**config.mk**
```make
export PLATFORM = asap7
export DESIGN_NAME = fifo_stream_reader
export DESIGN_NICKNAME = d
export VERILOG_FILES = /design/src/rtl/fifo_reader_pkg.sv /design/src/rtl/stream_skid_buf.sv /design/src/rtl/fifo_stream_reader.sv
export SDC_FILE = /design/constraint.sdc
export NUM_CORES = 1
export LEC_CHECK = 0
export ABC_AREA = 1
export BUFFER_PORTS_ARGS = -buffer_cell BUFx2_ASAP7_75t_R
export CORE_UTILIZATION = 50
export CORNER = TC
export CTS_CLUSTER_SIZE = 20
export DETAILED_ROUTE_END_ITERATION = 10
export PLACE_DENSITY_LB_ADDON = 0.3
export RECOVER_POWER = 50
export SYNTH_ARGS = -nofsm -noshare
export SYNTH_HDL_FRONTEND = slang
export SYNTH_HIERARCHICAL = 1
export SYNTH_MINIMUM_KEEP_SIZE = 0
export SYNTH_SLANG_ARGS = --single-unit
```
**constraint.sdc**
```tcl
# times in ps, capacitances in fF
create_clock -name clk -period 270 [get_ports clk]
set_input_delay 27 -clock clk [delete_from_list [all_inputs] [get_ports clk]]
set_output_delay 27 -clock clk [all_outputs]
set_load 1 [all_outputs]
```
**src/rtl/fifo_reader_pkg.sv**
```systemverilog
// Shared types and constants for the FIFO stream reader.
//   state_e    : controller FSM states
//   BUF_DEPTH  : entries in the output skid buffer
//   OCC_WIDTH  : width of an occupancy count 0..BUF_DEPTH
package fifo_reader_pkg;

  typedef enum logic [1:0] {
    StIdle,
    StDrain,
    StFlush,
    StDone
  } state_e;

  localparam int unsigned BUF_DEPTH = 2;
  localparam int unsigned OCC_WIDTH = $clog2(BUF_DEPTH + 1);

endpackage

```
**src/rtl/stream_skid_buf.sv**
```systemverilog
// Two-entry synchronous FIFO used as the reader's output buffer.
//   clk, rst     : clock, synchronous active-high reset
//   push_i       : write push_data_i at the tail this cycle
//   push_data_i  : word to write
//   pop_i        : drop the head entry this cycle (ignored when empty)
//   occ_o        : current number of stored entries
//   head_o       : oldest stored entry
module stream_skid_buf
  import fifo_reader_pkg::*;
#(
  parameter int unsigned DATA_WIDTH = 8
) (
  input  logic                  clk,
  input  logic                  rst,
  input  logic                  push_i,
  input  logic [DATA_WIDTH-1:0] push_data_i,
  input  logic                  pop_i,
  output logic [OCC_WIDTH-1:0]  occ_o,
  output logic [DATA_WIDTH-1:0] head_o
);

  localparam int unsigned PtrW = (BUF_DEPTH > 1) ? $clog2(BUF_DEPTH) : 1;

  logic [DATA_WIDTH-1:0] mem_q [BUF_DEPTH];
  logic [PtrW-1:0]       wr_ptr_q, wr_ptr_d;
  logic [PtrW-1:0]       rd_ptr_q, rd_ptr_d;
  logic [OCC_WIDTH-1:0]  occ_q, occ_d;
  logic                  do_push, do_pop;

  always_comb begin
    do_pop  = pop_i && (occ_q != '0);
    // A push into a full buffer is only legal if the head leaves in the same cycle.
    do_push = push_i && ((occ_q != OCC_WIDTH'(BUF_DEPTH)) || do_pop);
    // Depth is a power of two, so pointers wrap naturally.
    wr_ptr_d = wr_ptr_q + PtrW'(do_push);
    rd_ptr_d = rd_ptr_q + PtrW'(do_pop);
    occ_d    = occ_q + OCC_WIDTH'(do_push) - OCC_WIDTH'(do_pop);
  end

  always_ff @(posedge clk) begin
    if (rst) begin
      for (int unsigned i = 0; i < BUF_DEPTH; i++) begin
        mem_q[i] <= '0;
      end
      wr_ptr_q <= '0;
      rd_ptr_q <= '0;
      occ_q    <= '0;
    end else begin
      if (do_push) begin
        mem_q[wr_ptr_q] <= push_data_i;
      end
      wr_ptr_q <= wr_ptr_d;
      rd_ptr_q <= rd_ptr_d;
      occ_q    <= occ_d;
    end
  end

  assign occ_o  = occ_q;
  assign head_o = mem_q[rd_ptr_q];

endmodule

```
**src/rtl/fifo_stream_reader.sv**
```systemverilog
// Read-side controller for a synchronous FIFO with one-cycle registered read data.
// A start command pops exactly len words and forwards them on a valid/ready stream
// through a two-entry buffer; done pulses once the last word is accepted.
//   clk, rst    : clock, synchronous active-high reset
//   start, len  : drain command and word count (sampled only in idle)
//   busy, done  : not idle / one-cycle completion pulse
//   fifo_rden   : pop request; fifo_data valid the following cycle
//   fifo_data   : FIFO read data
//   fifo_empty  : FIFO empty flag
//   m_valid, m_data, m_ready : output stream
//   words_out   : words accepted downstream in the current or last drain
module fifo_stream_reader
  import fifo_reader_pkg::*;
#(
  parameter int unsigned DATA_WIDTH = 8,
  parameter int unsigned LEN_WIDTH  = 8
) (
  input  logic                  clk,
  input  logic                  rst,
  input  logic                  start,
  input  logic [LEN_WIDTH-1:0]  len,
  output logic                  busy,
  output logic                  done,
  output logic                  fifo_rden,
  input  logic [DATA_WIDTH-1:0] fifo_data,
  input  logic                  fifo_empty,
  output logic                  m_valid,
  output logic [DATA_WIDTH-1:0] m_data,
  input  logic                  m_ready,
  output logic [LEN_WIDTH-1:0]  words_out
);

  localparam int unsigned CredW = OCC_WIDTH + 1;

  state_e                state_q, state_d;
  logic [LEN_WIDTH-1:0]  remaining_q, remaining_d;
  logic [LEN_WIDTH-1:0]  words_out_q, words_out_d;
  logic                  inflight_q, inflight_d;
  logic [OCC_WIDTH-1:0]  occ;
  logic [DATA_WIDTH-1:0] head;
  logic                  pop_now;
  logic [CredW-1:0]      used_next;

  stream_skid_buf #(
    .DATA_WIDTH (DATA_WIDTH)
  ) u_buf (
    .clk         (clk),
    .rst         (rst),
    .push_i      (inflight_q),
    .push_data_i (fifo_data),
    .pop_i       (pop_now),
    .occ_o       (occ),
    .head_o      (head)
  );

  always_comb begin
    pop_now   = (occ != '0) && m_ready;
    // Buffer slots committed after this cycle, ignoring any new pop: stored words plus
    // the word arriving from the FIFO, minus the one leaving downstream.
    used_next = CredW'(occ) + CredW'(inflight_q) - CredW'(pop_now);
    fifo_rden = (state_q == StDrain) && !fifo_empty && (remaining_q != '0) &&
                (used_next < CredW'(BUF_DEPTH));
  end

  always_comb begin
    state_d     = state_q;
    remaining_d = remaining_q - LEN_WIDTH'(fifo_rden);
    words_out_d = words_out_q + LEN_WIDTH'(pop_now);
    inflight_d  = fifo_rden;
    unique case (state_q)
      StIdle: begin
        if (start) begin
          words_out_d = '0;
          if (len != '0) begin
            state_d     = StDrain;
            remaining_d = len;
          end else begin
            state_d = StDone;
          end
        end
      end
      StDrain: begin
        if (remaining_q == '0) begin
          state_d = StFlush;
        end
      end
      StFlush: begin
        // No pops happen here, so used_next is next-cycle occupancy plus in-flight.
        if (used_next == '0) begin
          state_d = StDone;
        end
      end
      StDone: begin
        state_d = StIdle;
      end
      default: begin
        state_d = StIdle;
      end
    endcase
  end

  always_ff @(posedge clk) begin
    if (rst) begin
      state_q     <= StIdle;
      remaining_q <= '0;
      words_out_q <= '0;
      inflight_q  <= 1'b0;
    end else begin
      state_q     <= state_d;
      remaining_q <= remaining_d;
      words_out_q <= words_out_d;
      inflight_q  <= inflight_d;
    end
  end

  assign busy      = (state_q != StIdle);
  assign done      = (state_q == StDone);
  assign m_valid   = (occ != '0);
  assign m_data    = head;
  assign words_out = words_out_q;

endmodule

```
# After elaboration in Yosys (flattened, before gate mapping)
# Memory sizes are Yosys's and may differ from the RTL's. A register that Yosys moved wholly into a read port is not among the register bits.
# Cells that the tools add are included.
dict set report word_totals {
  regBits 23
  mem_bits_rw 16
  in_bits 21
  elab_cells 60
  n_memories 1
}
dict set report op_classes {
  addsub 8
  n_lt_le_gt_ge 1
  n_eq_ne 7
  muxes 19
  reduce_logical 17
}
# memory depth word_bits rd rd_ports_with_merged_regs wr line
set mem_list {}
lappend mem_list {u_buf.mem_q 2 8 1 1 2 stream_skid_buf.sv:24} ;# logic [DATA_WIDTH-1:0] mem_q [BUF_DEPTH];
# operator count
set op_table {}
lappend op_table {{8-bit two-way mux} 6}
lappend op_table {{8-bit nonzero test} 2}
lappend op_table {{8-bit by 1-bit adder with 8-bit output} 1}
lappend op_table {{8-bit zero test} 1}
lappend op_table {{1-bit two-way mux} 8}
lappend op_table {{2-bit two-way mux} 4}
lappend op_table {{2-bit case mux with 4 select lines} 1}
lappend op_table {{8-bit OR reduction} 1}
lappend op_table {{8-bit by 1-bit subtractor with 8-bit output} 1}
lappend op_table {{1-bit logical AND} 6}
lappend op_table {{2-bit inequality test, second input constant} 3}
lappend op_table {{2-bit == test, second input constant} 2}
lappend op_table {{2-bit nonzero test} 2}
lappend op_table {{2-bit by 1-bit adder with 3-bit output} 1}
lappend op_table {{3-bit zero test} 1}
lappend op_table {{3-bit by 2-bit less-than comparator with 1-bit output, second input constant} 1}
lappend op_table {{3-bit AND reduction} 1}
lappend op_table {{3-bit by 1-bit subtractor with 3-bit output} 1}
lappend op_table {{1-bit adder} 2}
lappend op_table {{2-bit by 1-bit adder with 2-bit output} 1}
lappend op_table {{2-bit by 1-bit == test with 1-bit output, second input constant} 1}
lappend op_table {{2-bit zero test} 1}
lappend op_table {{2-bit by 1-bit inequality test with 1-bit output, second input constant} 1}
lappend op_table {{2-bit by 1-bit subtractor with 2-bit output} 1}
lappend op_table {{other kinds (2)} 2}

# Longest topological paths before layout
# Gate-level depths: netlist of run 1.
dict set report depth {
  word_depth 10
  depth_mapped 11
}

# Modules after synthesis
# Netlist of run 1, hierarchy kept.
# module n_inst cells_per_inst area_per_inst_um2
set modules_own_cells {}
lappend modules_own_cells {fifo_stream_reader 1 147 17.729}
lappend modules_own_cells {stream_skid_buf 1 113 14.405}

# Worst setup path before layout of run 1
# No wires, ideal clock.
dict set report synth_timing {
  kind {reg-to-reg}
  startpoint {register u_buf.occ_q[1], in the netlist u_buf/occ_o[1]}
  endpoint {register words_out_q[5], in the netlist words_out[5]}
  t_arrival_ps 256.6
  required_time_ps 249.8
  slack_ps -6.8
  stages_incl_launch_ff 9
  period_less_slack_ps 276.8
  path_cell_list {DFFHQNx1 INVx4 OA21x2 NAND2x2 OR4x2 NOR2x2 INVx1 NAND2x1 AND3x2}
}
dict set report synth_between {
  elab_chain_cells 5
}
# item line
set synth_lines {}
lappend synth_lines {{start, declared} stream_skid_buf.sv:27} ;# logic [OCC_WIDTH-1:0] occ_q, occ_d;
lappend synth_lines {{start signal, assigned} stream_skid_buf.sv:47} ;# occ_q <= '0;
lappend synth_lines {{start signal, assigned} stream_skid_buf.sv:54} ;# occ_q <= occ_d;
lappend synth_lines {{2-bit nonzero test *} fifo_stream_reader.sv:57} ;# pop_now = (occ != '0) && m_ready;
lappend synth_lines {{1-bit logical AND *} fifo_stream_reader.sv:57}
lappend synth_lines {{via pop_now} fifo_stream_reader.sv:41} ;# logic pop_now;
lappend synth_lines {{8-bit by 1-bit adder with 8-bit output *} fifo_stream_reader.sv:68} ;# words_out_d = words_out_q + LEN_WIDTH'(pop_now);
lappend synth_lines {{8-bit two-way mux} fifo_stream_reader.sv:72} ;# if (start) begin
lappend synth_lines {{8-bit two-way mux *} fifo_stream_reader.sv:70} ;# unique case (state_q)
lappend synth_lines {{end signal, assigned} fifo_stream_reader.sv:111} ;# words_out_q <= words_out_d;
lappend synth_lines {{end, declared} fifo_stream_reader.sv:37} ;# logic [LEN_WIDTH-1:0] words_out_q, words_out_d;
# Mark *: on every way through the listed nets, which the timed path passes. The rest lies on a longest branch.
# A chain may end at the register's enable or synchronous reset.

# Worst setup path in the final report of run 1
# Ends and elaborated chain as after synthesis.

==> results.ini, run 1 <==
[outcome]
status = finished with violations
violations = negative setup slack

[timing]
final.setup.worst_slack_ps = -9.51
fin_setup_tns_ps = -41.1
final_hold_viol_count = 0
slew-limit-headroom = 0.795
rsz0062_at_grt = true
fin_worst_skew_ps = 5.18
slew_viol_final = 0
setup_viol = 7
tightest_slew_ps = 65.5
timing.fmax_mhz = 3580
post-route-period-util = 1.04
fin_crit_ps = 280
whs_ps = 6.20

[global_route]
grt_pass1_vias = 2286
grt_remaining_overflow = 0
grt_use_total = 0.0716
grt_max_degree = 19
grt_pass1_wl_um = 948

[yosys]
syn_nets = 281
synth-simple-area-share = 0.292
synth_ff_type = DFFHQNx1
async_flop_share = 0
synth_comb_area_leader = simple AND/OR/NAND/NOR gates
syn_avg_cell_area_sq_um = 0.124
synth_cells = 260
ys_warn_count = 33
yosysSeqAreaShare = 0.354
netlist_area_sq_um = 32.1
synth_compound_area_frac = 0.250
synth_cell_types = 31
synth_xor_area_frac = 0.00998
ys_ff_latch = 39
synth_fa_ha_area_frac = 0

[clock_tree]
clockRootBuffer = BUFx2
cts_tree = built
cts.reportedPaths.clkPinSlew_ps = 39
cts_max_level = 2
clkLatencyLatePin_ps = 54
clock-sinks = 39
cts_buffers = 5
cts_buffer_depth = 2

[route]
drtPass1Iterations = 4
vias_per_cell = 5.67
vias = 2308
drt_wl_total_um = 558
final_antenna_net_count = 0
drc = 0
drt-initial-drc-count = 32
wire_per_inst_um = 1.37

[place]
hpwl_um = 410
dpl_cell_area_sq_um = 37.5
globalplace.congestion = 0.530
dpl_worst_slack_ps = -4.45
io_buffers = 40
dp_cells = 367

[power]
p_leak_nw = 39.9
power_density_nw_per_um2 = 12300
total_power_mw = 0.507
peakVddDrop_uv = 3270

[hold_path]
whs_endpoint = u_buf/mem_q[0][0]
holdPathStages = 4
hp-start = fifo_data[0]
min_path_type = primary input to register

[floorplanning]
die_area_sq_um = 100
design.core.area_sq_um = 62.2
io_pins = 41
num_rows = 29
die_w_um = 10.0
initial_utilization = 0.517
die_h_um = 10.0

[final_layout]
finalNetCount = 369
syn2layout_area_growth_pct = 28.1
fin_util = 0.662
num_antenna_cells = 0
num-fill-cells = 342
fin_cells = 407
design_area_sq_um = 41.2
drive_gt1_frac = 0.395

[critical_path]
cp_cell_sequence = INVx4, BUFx3, OA21x2, NAND2x2, OR4x2, NOR2x2, INVx2, NAND2x1, AND3x2
crit_type = register to register
required_ps = 317
critPathCaptureType = register
reg2reg_to = words_out[5]
crit_arrival_ps = 327
rr_startpoint = u_buf/occ_o[1]
reg2reg_depth = 9
crit_fanout = 3
reg2reg_slack_ps = -10
slowest_stage = DFFHQNx2
worstSetupStartpointType = register
slowest_delay_ps = 75

[run]
maxCapViolCount = 0

==> registers in the layout, indices dropped and copies added, names as in the netlist <==
signal	count
remaining_q	8
words_out	8
u_buf/occ_o	2
state_q	2
u_buf/rd_ptr_q	1
inflight_q	1
u_buf/mem_q	16
u_buf/wr_ptr_q	1
==> routing by layer <==
metal / part of all wire / wire length (um) / GRT usage
M2: 0.40 / 224 / 0.150
M3: 0.50 / 278 / 0.148
M4: 0.073 / 41 / 0.0302
M5: 0.025 / 14 / 0.0200
M6: 0 / 0 / 0
M7: 0 / 0 / 0
==> synth_stat cells, types with 3 or more instances <==
master / count / area [sq um]
DFFHQNx1: 39 / 11.4
NOR2x1: 21 / 1.84
OAI22x1: 8 / 1.17
OA21x2: 7 / 0.714
AND3x1: 10 / 0.875
NOR2x2: 6 / 0.875
AO21x1: 15 / 1.31
NAND2x1: 31 / 2.71
OAI21x1: 18 / 2.10
NAND2x2: 6 / 0.875
NAND3x1: 3 / 0.481
INVx1: 44 / 1.92
NOR3x1: 3 / 0.481
BUFx2: 4 / 0.292
AOI21x1: 21 / 2.45
BUFx3: 4 / 0.350
==> where the power goes <==
part           internal (mW)  switching, mW
Clock                 0.0256         0.0588
Sequential             0.197         0.0119
Combinational         0.0933          0.120
Total                  0.316          0.191
==> logic make-up (layout without fill, tap and decap cells) <==
| group | after synthesis | in the layout |
|---|---|---|
| XOR/XNOR | 2 | 2 |
| AND/OR/NAND/NOR | 91 | 91 |
| AO/OA/AOI/OAI | 71 | 71 |
| flip-flops | 39 | 39 |
| buffers and inverters | 57 | 146 |
==> layout make-up <==
class | count | area, sq um | area share
clock inverter | 2 | 0.146 | 0.00354
clock buffer | 6 | 0.437 | 0.0106
tap | 58 | 1.69 | 0.0411
sequential | 39 | 11.4 | 0.277
multi-input combinational | 164 | 18.1 | 0.439
inverter | 48 | 2.30 | 0.0559
timing repair buffer | 90 | 7.13 | 0.173
==> worst max-delay path, delay by kind of cell (launching register included) <==
family / cells / cell delay [ps]
compound gates: 1 / 30
buf+inv: 3 / 49
flops: 1 / 75
simple gates: 5 / 117
==> placed cells by master (no fill, tap or decap), types with 2 or more instances in the layout <==
cell type	synthesis	final
OAI22x1	8	8
NAND2x2	6	7
OA21x2	7	7
NOR3x1	3	2
NOR3x2	1	2
BUFx3	4	34
NAND2x1	31	30
NOR2x1	21	21
INVx2	1	2
INVx4	2	2
DFFHQNx1	39	38
NAND3x1	3	2
AOI21x1	21	21
OAI21x1	18	18
AND3x1	10	10
OR4x1	2	2
INVx3	1	5
AO21x1	15	15
AND2x2	2	2
INVx1	44	41
XOR2x2	2	2
BUFx2	4	61
NOR2x2	6	6
==> worst max-delay path by stage <==
stage,startpoint,end,slack (ps),cells past startpoint
floorplan,u_buf/occ_o[1],words_out[5],-7,8
global placement,u_buf/occ_o[1],u_buf/occ_o[1],-0.4,9
detailed placement,u_buf/occ_o[1],remaining_q[2],-4,10
CTS,u_buf/occ_o[0],fifo_rden,-10,8
global route,u_buf/occ_o[1],fifo_rden,-18,8
finish,u_buf/occ_o[1],words_out[5],-10,9
==> repair_timing <==
item,in CTS,in global routing
endpoints found under the setup margin,10,19
pin swaps,3,12
gates resized for setup,8,4
hold endpoints to repair,24,0
hold buffers,16,0
setup buffers,9,7
(Power assumes the default switching activity.)
==> run 2, diff against run 1 <==
--- a/config.mk
+++ b/config.mk
@@ -11,7 +11,7 @@
 export CORNER = TC
 export CTS_CLUSTER_SIZE = 20
 export DETAILED_ROUTE_END_ITERATION = 10
-export PLACE_DENSITY_LB_ADDON = 0.3
+export PLACE_DENSITY = 0.76
 export RECOVER_POWER = 50
 export SYNTH_ARGS = -nofsm -noshare
 export SYNTH_HDL_FRONTEND = slang
==> run 2 against run 1 <==
- the run still ends with negative setup slack unresolved
- first-iteration DRC count down 25%
- sequential share of layout area up 0.082 points
- global-route usage down 0.34 points
- worst hold slack worse by 1.4 ps
- combinational power about the same
- core utilization down 0.28 points
- maximum frequency up 2.6%
- non-clock buffer count down 2
- design area down 0.42%
- power up 1.4%
- critical path depth unchanged
- via count up 0.74%
- critical path type unchanged
- largest cell class unchanged
==> results.ini, run 2 (synthesis gave the netlist of run 1 again) <==
[route]
vias_per_cell = 5.75  ; was 5.67
vias = 2325  ; was 2308
drtPass1Iterations = 2  ; was 4
final_antenna_net_count = 0  ; unchanged
drc = 0  ; unchanged
wire_per_inst_um = 1.35  ; was 1.37 um
drt-initial-drc-count = 24  ; was 32
drt_wl_total_um = 545  ; was 558 um

[global_route]
grt_pass1_wl_um = 902  ; was 948 um
grt_max_degree = 17  ; was 19
grt_use_total = 0.0682  ; was 0.0716
grt_pass1_vias = 2176  ; was 2286
grt_remaining_overflow = 0  ; unchanged

[clock_tree]
cts_tree = built  ; unchanged
clock-sinks = 39  ; unchanged
cts_buffers = 5  ; unchanged
cts.reportedPaths.clkPinSlew_ps = 35  ; was 39 ps
clkLatencyLatePin_ps = 53  ; was 54 ps
clockRootBuffer = BUFx2  ; unchanged
cts_buffer_depth = 2  ; unchanged
cts_max_level = 2  ; unchanged

[power]
power_density_nw_per_um2 = 12500  ; was 12300 nW/um^2
p_leak_nw = 39.6  ; was 39.9 nW
peakVddDrop_uv = 3320  ; was 3270 uV

[final_layout]
mostFrequentLayoutCell = BUFx2  ; unchanged
mostFrequentLayoutCells = BUFx2, INVx1, DFFHQNx1  ; unchanged
finalNetCount = 367  ; was 369
num_antenna_cells = 0  ; unchanged
fin_cells = 404  ; was 407
largest_reg_flops = 16  ; unchanged
design_area_sq_um = 41.0  ; was 41.2 sq um
regMostFlops = u_buf/mem_q  ; unchanged
syn2layout_area_growth_pct = 27.6  ; was 28.1%
drive_gt1_frac = 0.390  ; was 0.395

[timing]
timing.fmax_mhz = 3670  ; was 3580 MHz
fin_crit_ps = 272  ; was 280 ps
post-route-period-util = 1.01  ; was 1.04
final.setup.worst_slack_ps = -2.47  ; was -9.51 ps
fin_worst_skew_ps = 4.51  ; was 5.18 ps
rsz0062_at_grt = true  ; unchanged
final_hold_viol_count = 0  ; unchanged
slew_viol_final = 0  ; unchanged
setup_viol = 1  ; was 7
tightest_slew_ps = 62.6  ; was 65.5 ps
slew-limit-headroom = 0.804  ; was 0.795

[critical_path]
critPathCaptureType = register  ; unchanged
crit_buf_inv = 2  ; was 3
crit_arrival_ps = 317  ; was 327 ps
crit_type = register to register  ; unchanged
slowest_delay_ps = 69  ; was 75 ps
crit_start = u_buf/occ_o[1]  ; unchanged
worstSetupStartpointType = register  ; unchanged
cp_cell_sequence = INVx4, BUFx3, OA21x2, NAND2x2, OR4x2, NOR2x2, NAND2x2, AO21x1, NOR2x2  ; was INVx4, BUFx3, OA21x2, NAND2x2, OR4x2, NOR2x2, INVx2, NAND2x1, AND3x2
crit_fanout = 4  ; was 3
cp_top_family = simple AND/OR/NAND/NOR gates  ; unchanged
rr_startpoint = u_buf/occ_o[1]  ; unchanged
required_ps = 314  ; was 317 ps
slowest_stage = DFFHQNx1  ; was DFFHQNx2

[place]
dpl_cell_area_sq_um = 37.2  ; was 37.5 sq um
dp_cells = 363  ; was 367
globalplace.congestion = 0.542  ; was 0.530
io_buffers = 40  ; unchanged
hpwl_um = 408  ; was 410 um

[run]
maxCapViolCount = 0  ; unchanged

[hold_path]
min_path_type = primary input to register  ; unchanged
hp-start = fifo_empty  ; was fifo_data[0]

[floorplanning]
num_rows = 29  ; unchanged
initial_utilization = 0.517  ; unchanged
die_h_um = 10.0  ; unchanged
io_pins = 41  ; unchanged
design.core.area_sq_um = 62.2  ; unchanged
die_area_sq_um = 100  ; unchanged
die_w_um = 10.0  ; unchanged

[outcome]
violations = negative setup slack  ; unchanged
status = finished with violations  ; unchanged

-- run 2: worst paths after layout --
path | slack (ps) | end | cells past startpoint
setup reg to reg | -2 | words_out[6] | 9
setup / recovery | -2 | words_out[6] | 9
hold reg to reg | 54 | u_buf/mem_q[1][2] | 1
hold / removal | 5 | inflight_q | 3
-- run 2: power by group --
| group | total [mW] | internal, mW | switching, mW |
|---|---|---|---|
| logic | 0.210 | 0.0912 | 0.119 |
| clock network | 0.0952 | 0.0411 | 0.0541 |
| registers | 0.209 | 0.197 | 0.0115 |
-- run 2: final cells by class --
type,count,area [sq um]
flip-flops and latches,39,11.4
repair buffers,88,6.90
inverters,48,2.32
multi-input cells,164,18.0
fillers,337,21.2
clock buffers,7,0.685
well taps,58,1.69
-- run 2: per-stage QoR --
stage | hold WS, ps | total power, mW | setup TNS [ps] | utilization | setup slack, ps
2_1_floorplan | 35.7 | 0.367 | -12.2 | - | -6.82
3_3_place_gp | 54.4 | 0.405 | 0 | 0.598 | 7.78
6_report | 4.82 | 0.514 | -2.47 | 0.660 | -2.47
5_1_grt | 3.80 | 0.532 | -81.6 | 0.660 | -13.4
3_5_place_dp | 54.6 | 0.406 | 0 | 0.598 | 6.10
4_1_cts | 0.188 | 0.504 | -7.26 | 0.639 | -3.63
-- run 2: timing repair --
item,in CTS,in global routing
setup endpoints to repair,1,20
setup buffers,7,11
hold buffers,16,0
cloned,0,0
pin swaps,2,12
hold endpoints to repair,24,0
resized for setup,4,7
-- run 2: routing by layer --
layer / GRT usage / wire length (um) / vias up
M1: - / - / 999
M2: 0.151 / 225 / 1218
M3: 0.132 / 257 / 91
M4: 0.0310 / 49 / 17
M5: 0.0187 / 12 / 0
M6: 0 / 0 / 0
M7: 0 / 0 / -
-- run 2: worst register-to-register path, delay by kind of cell (launching register included) --
family,cells,stage delay [ps]
flip-flops,1,69
buffers and inverters,2,37
AND/OR/NAND/NOR,5,101
AO/OA/AOI/OAI,2,59
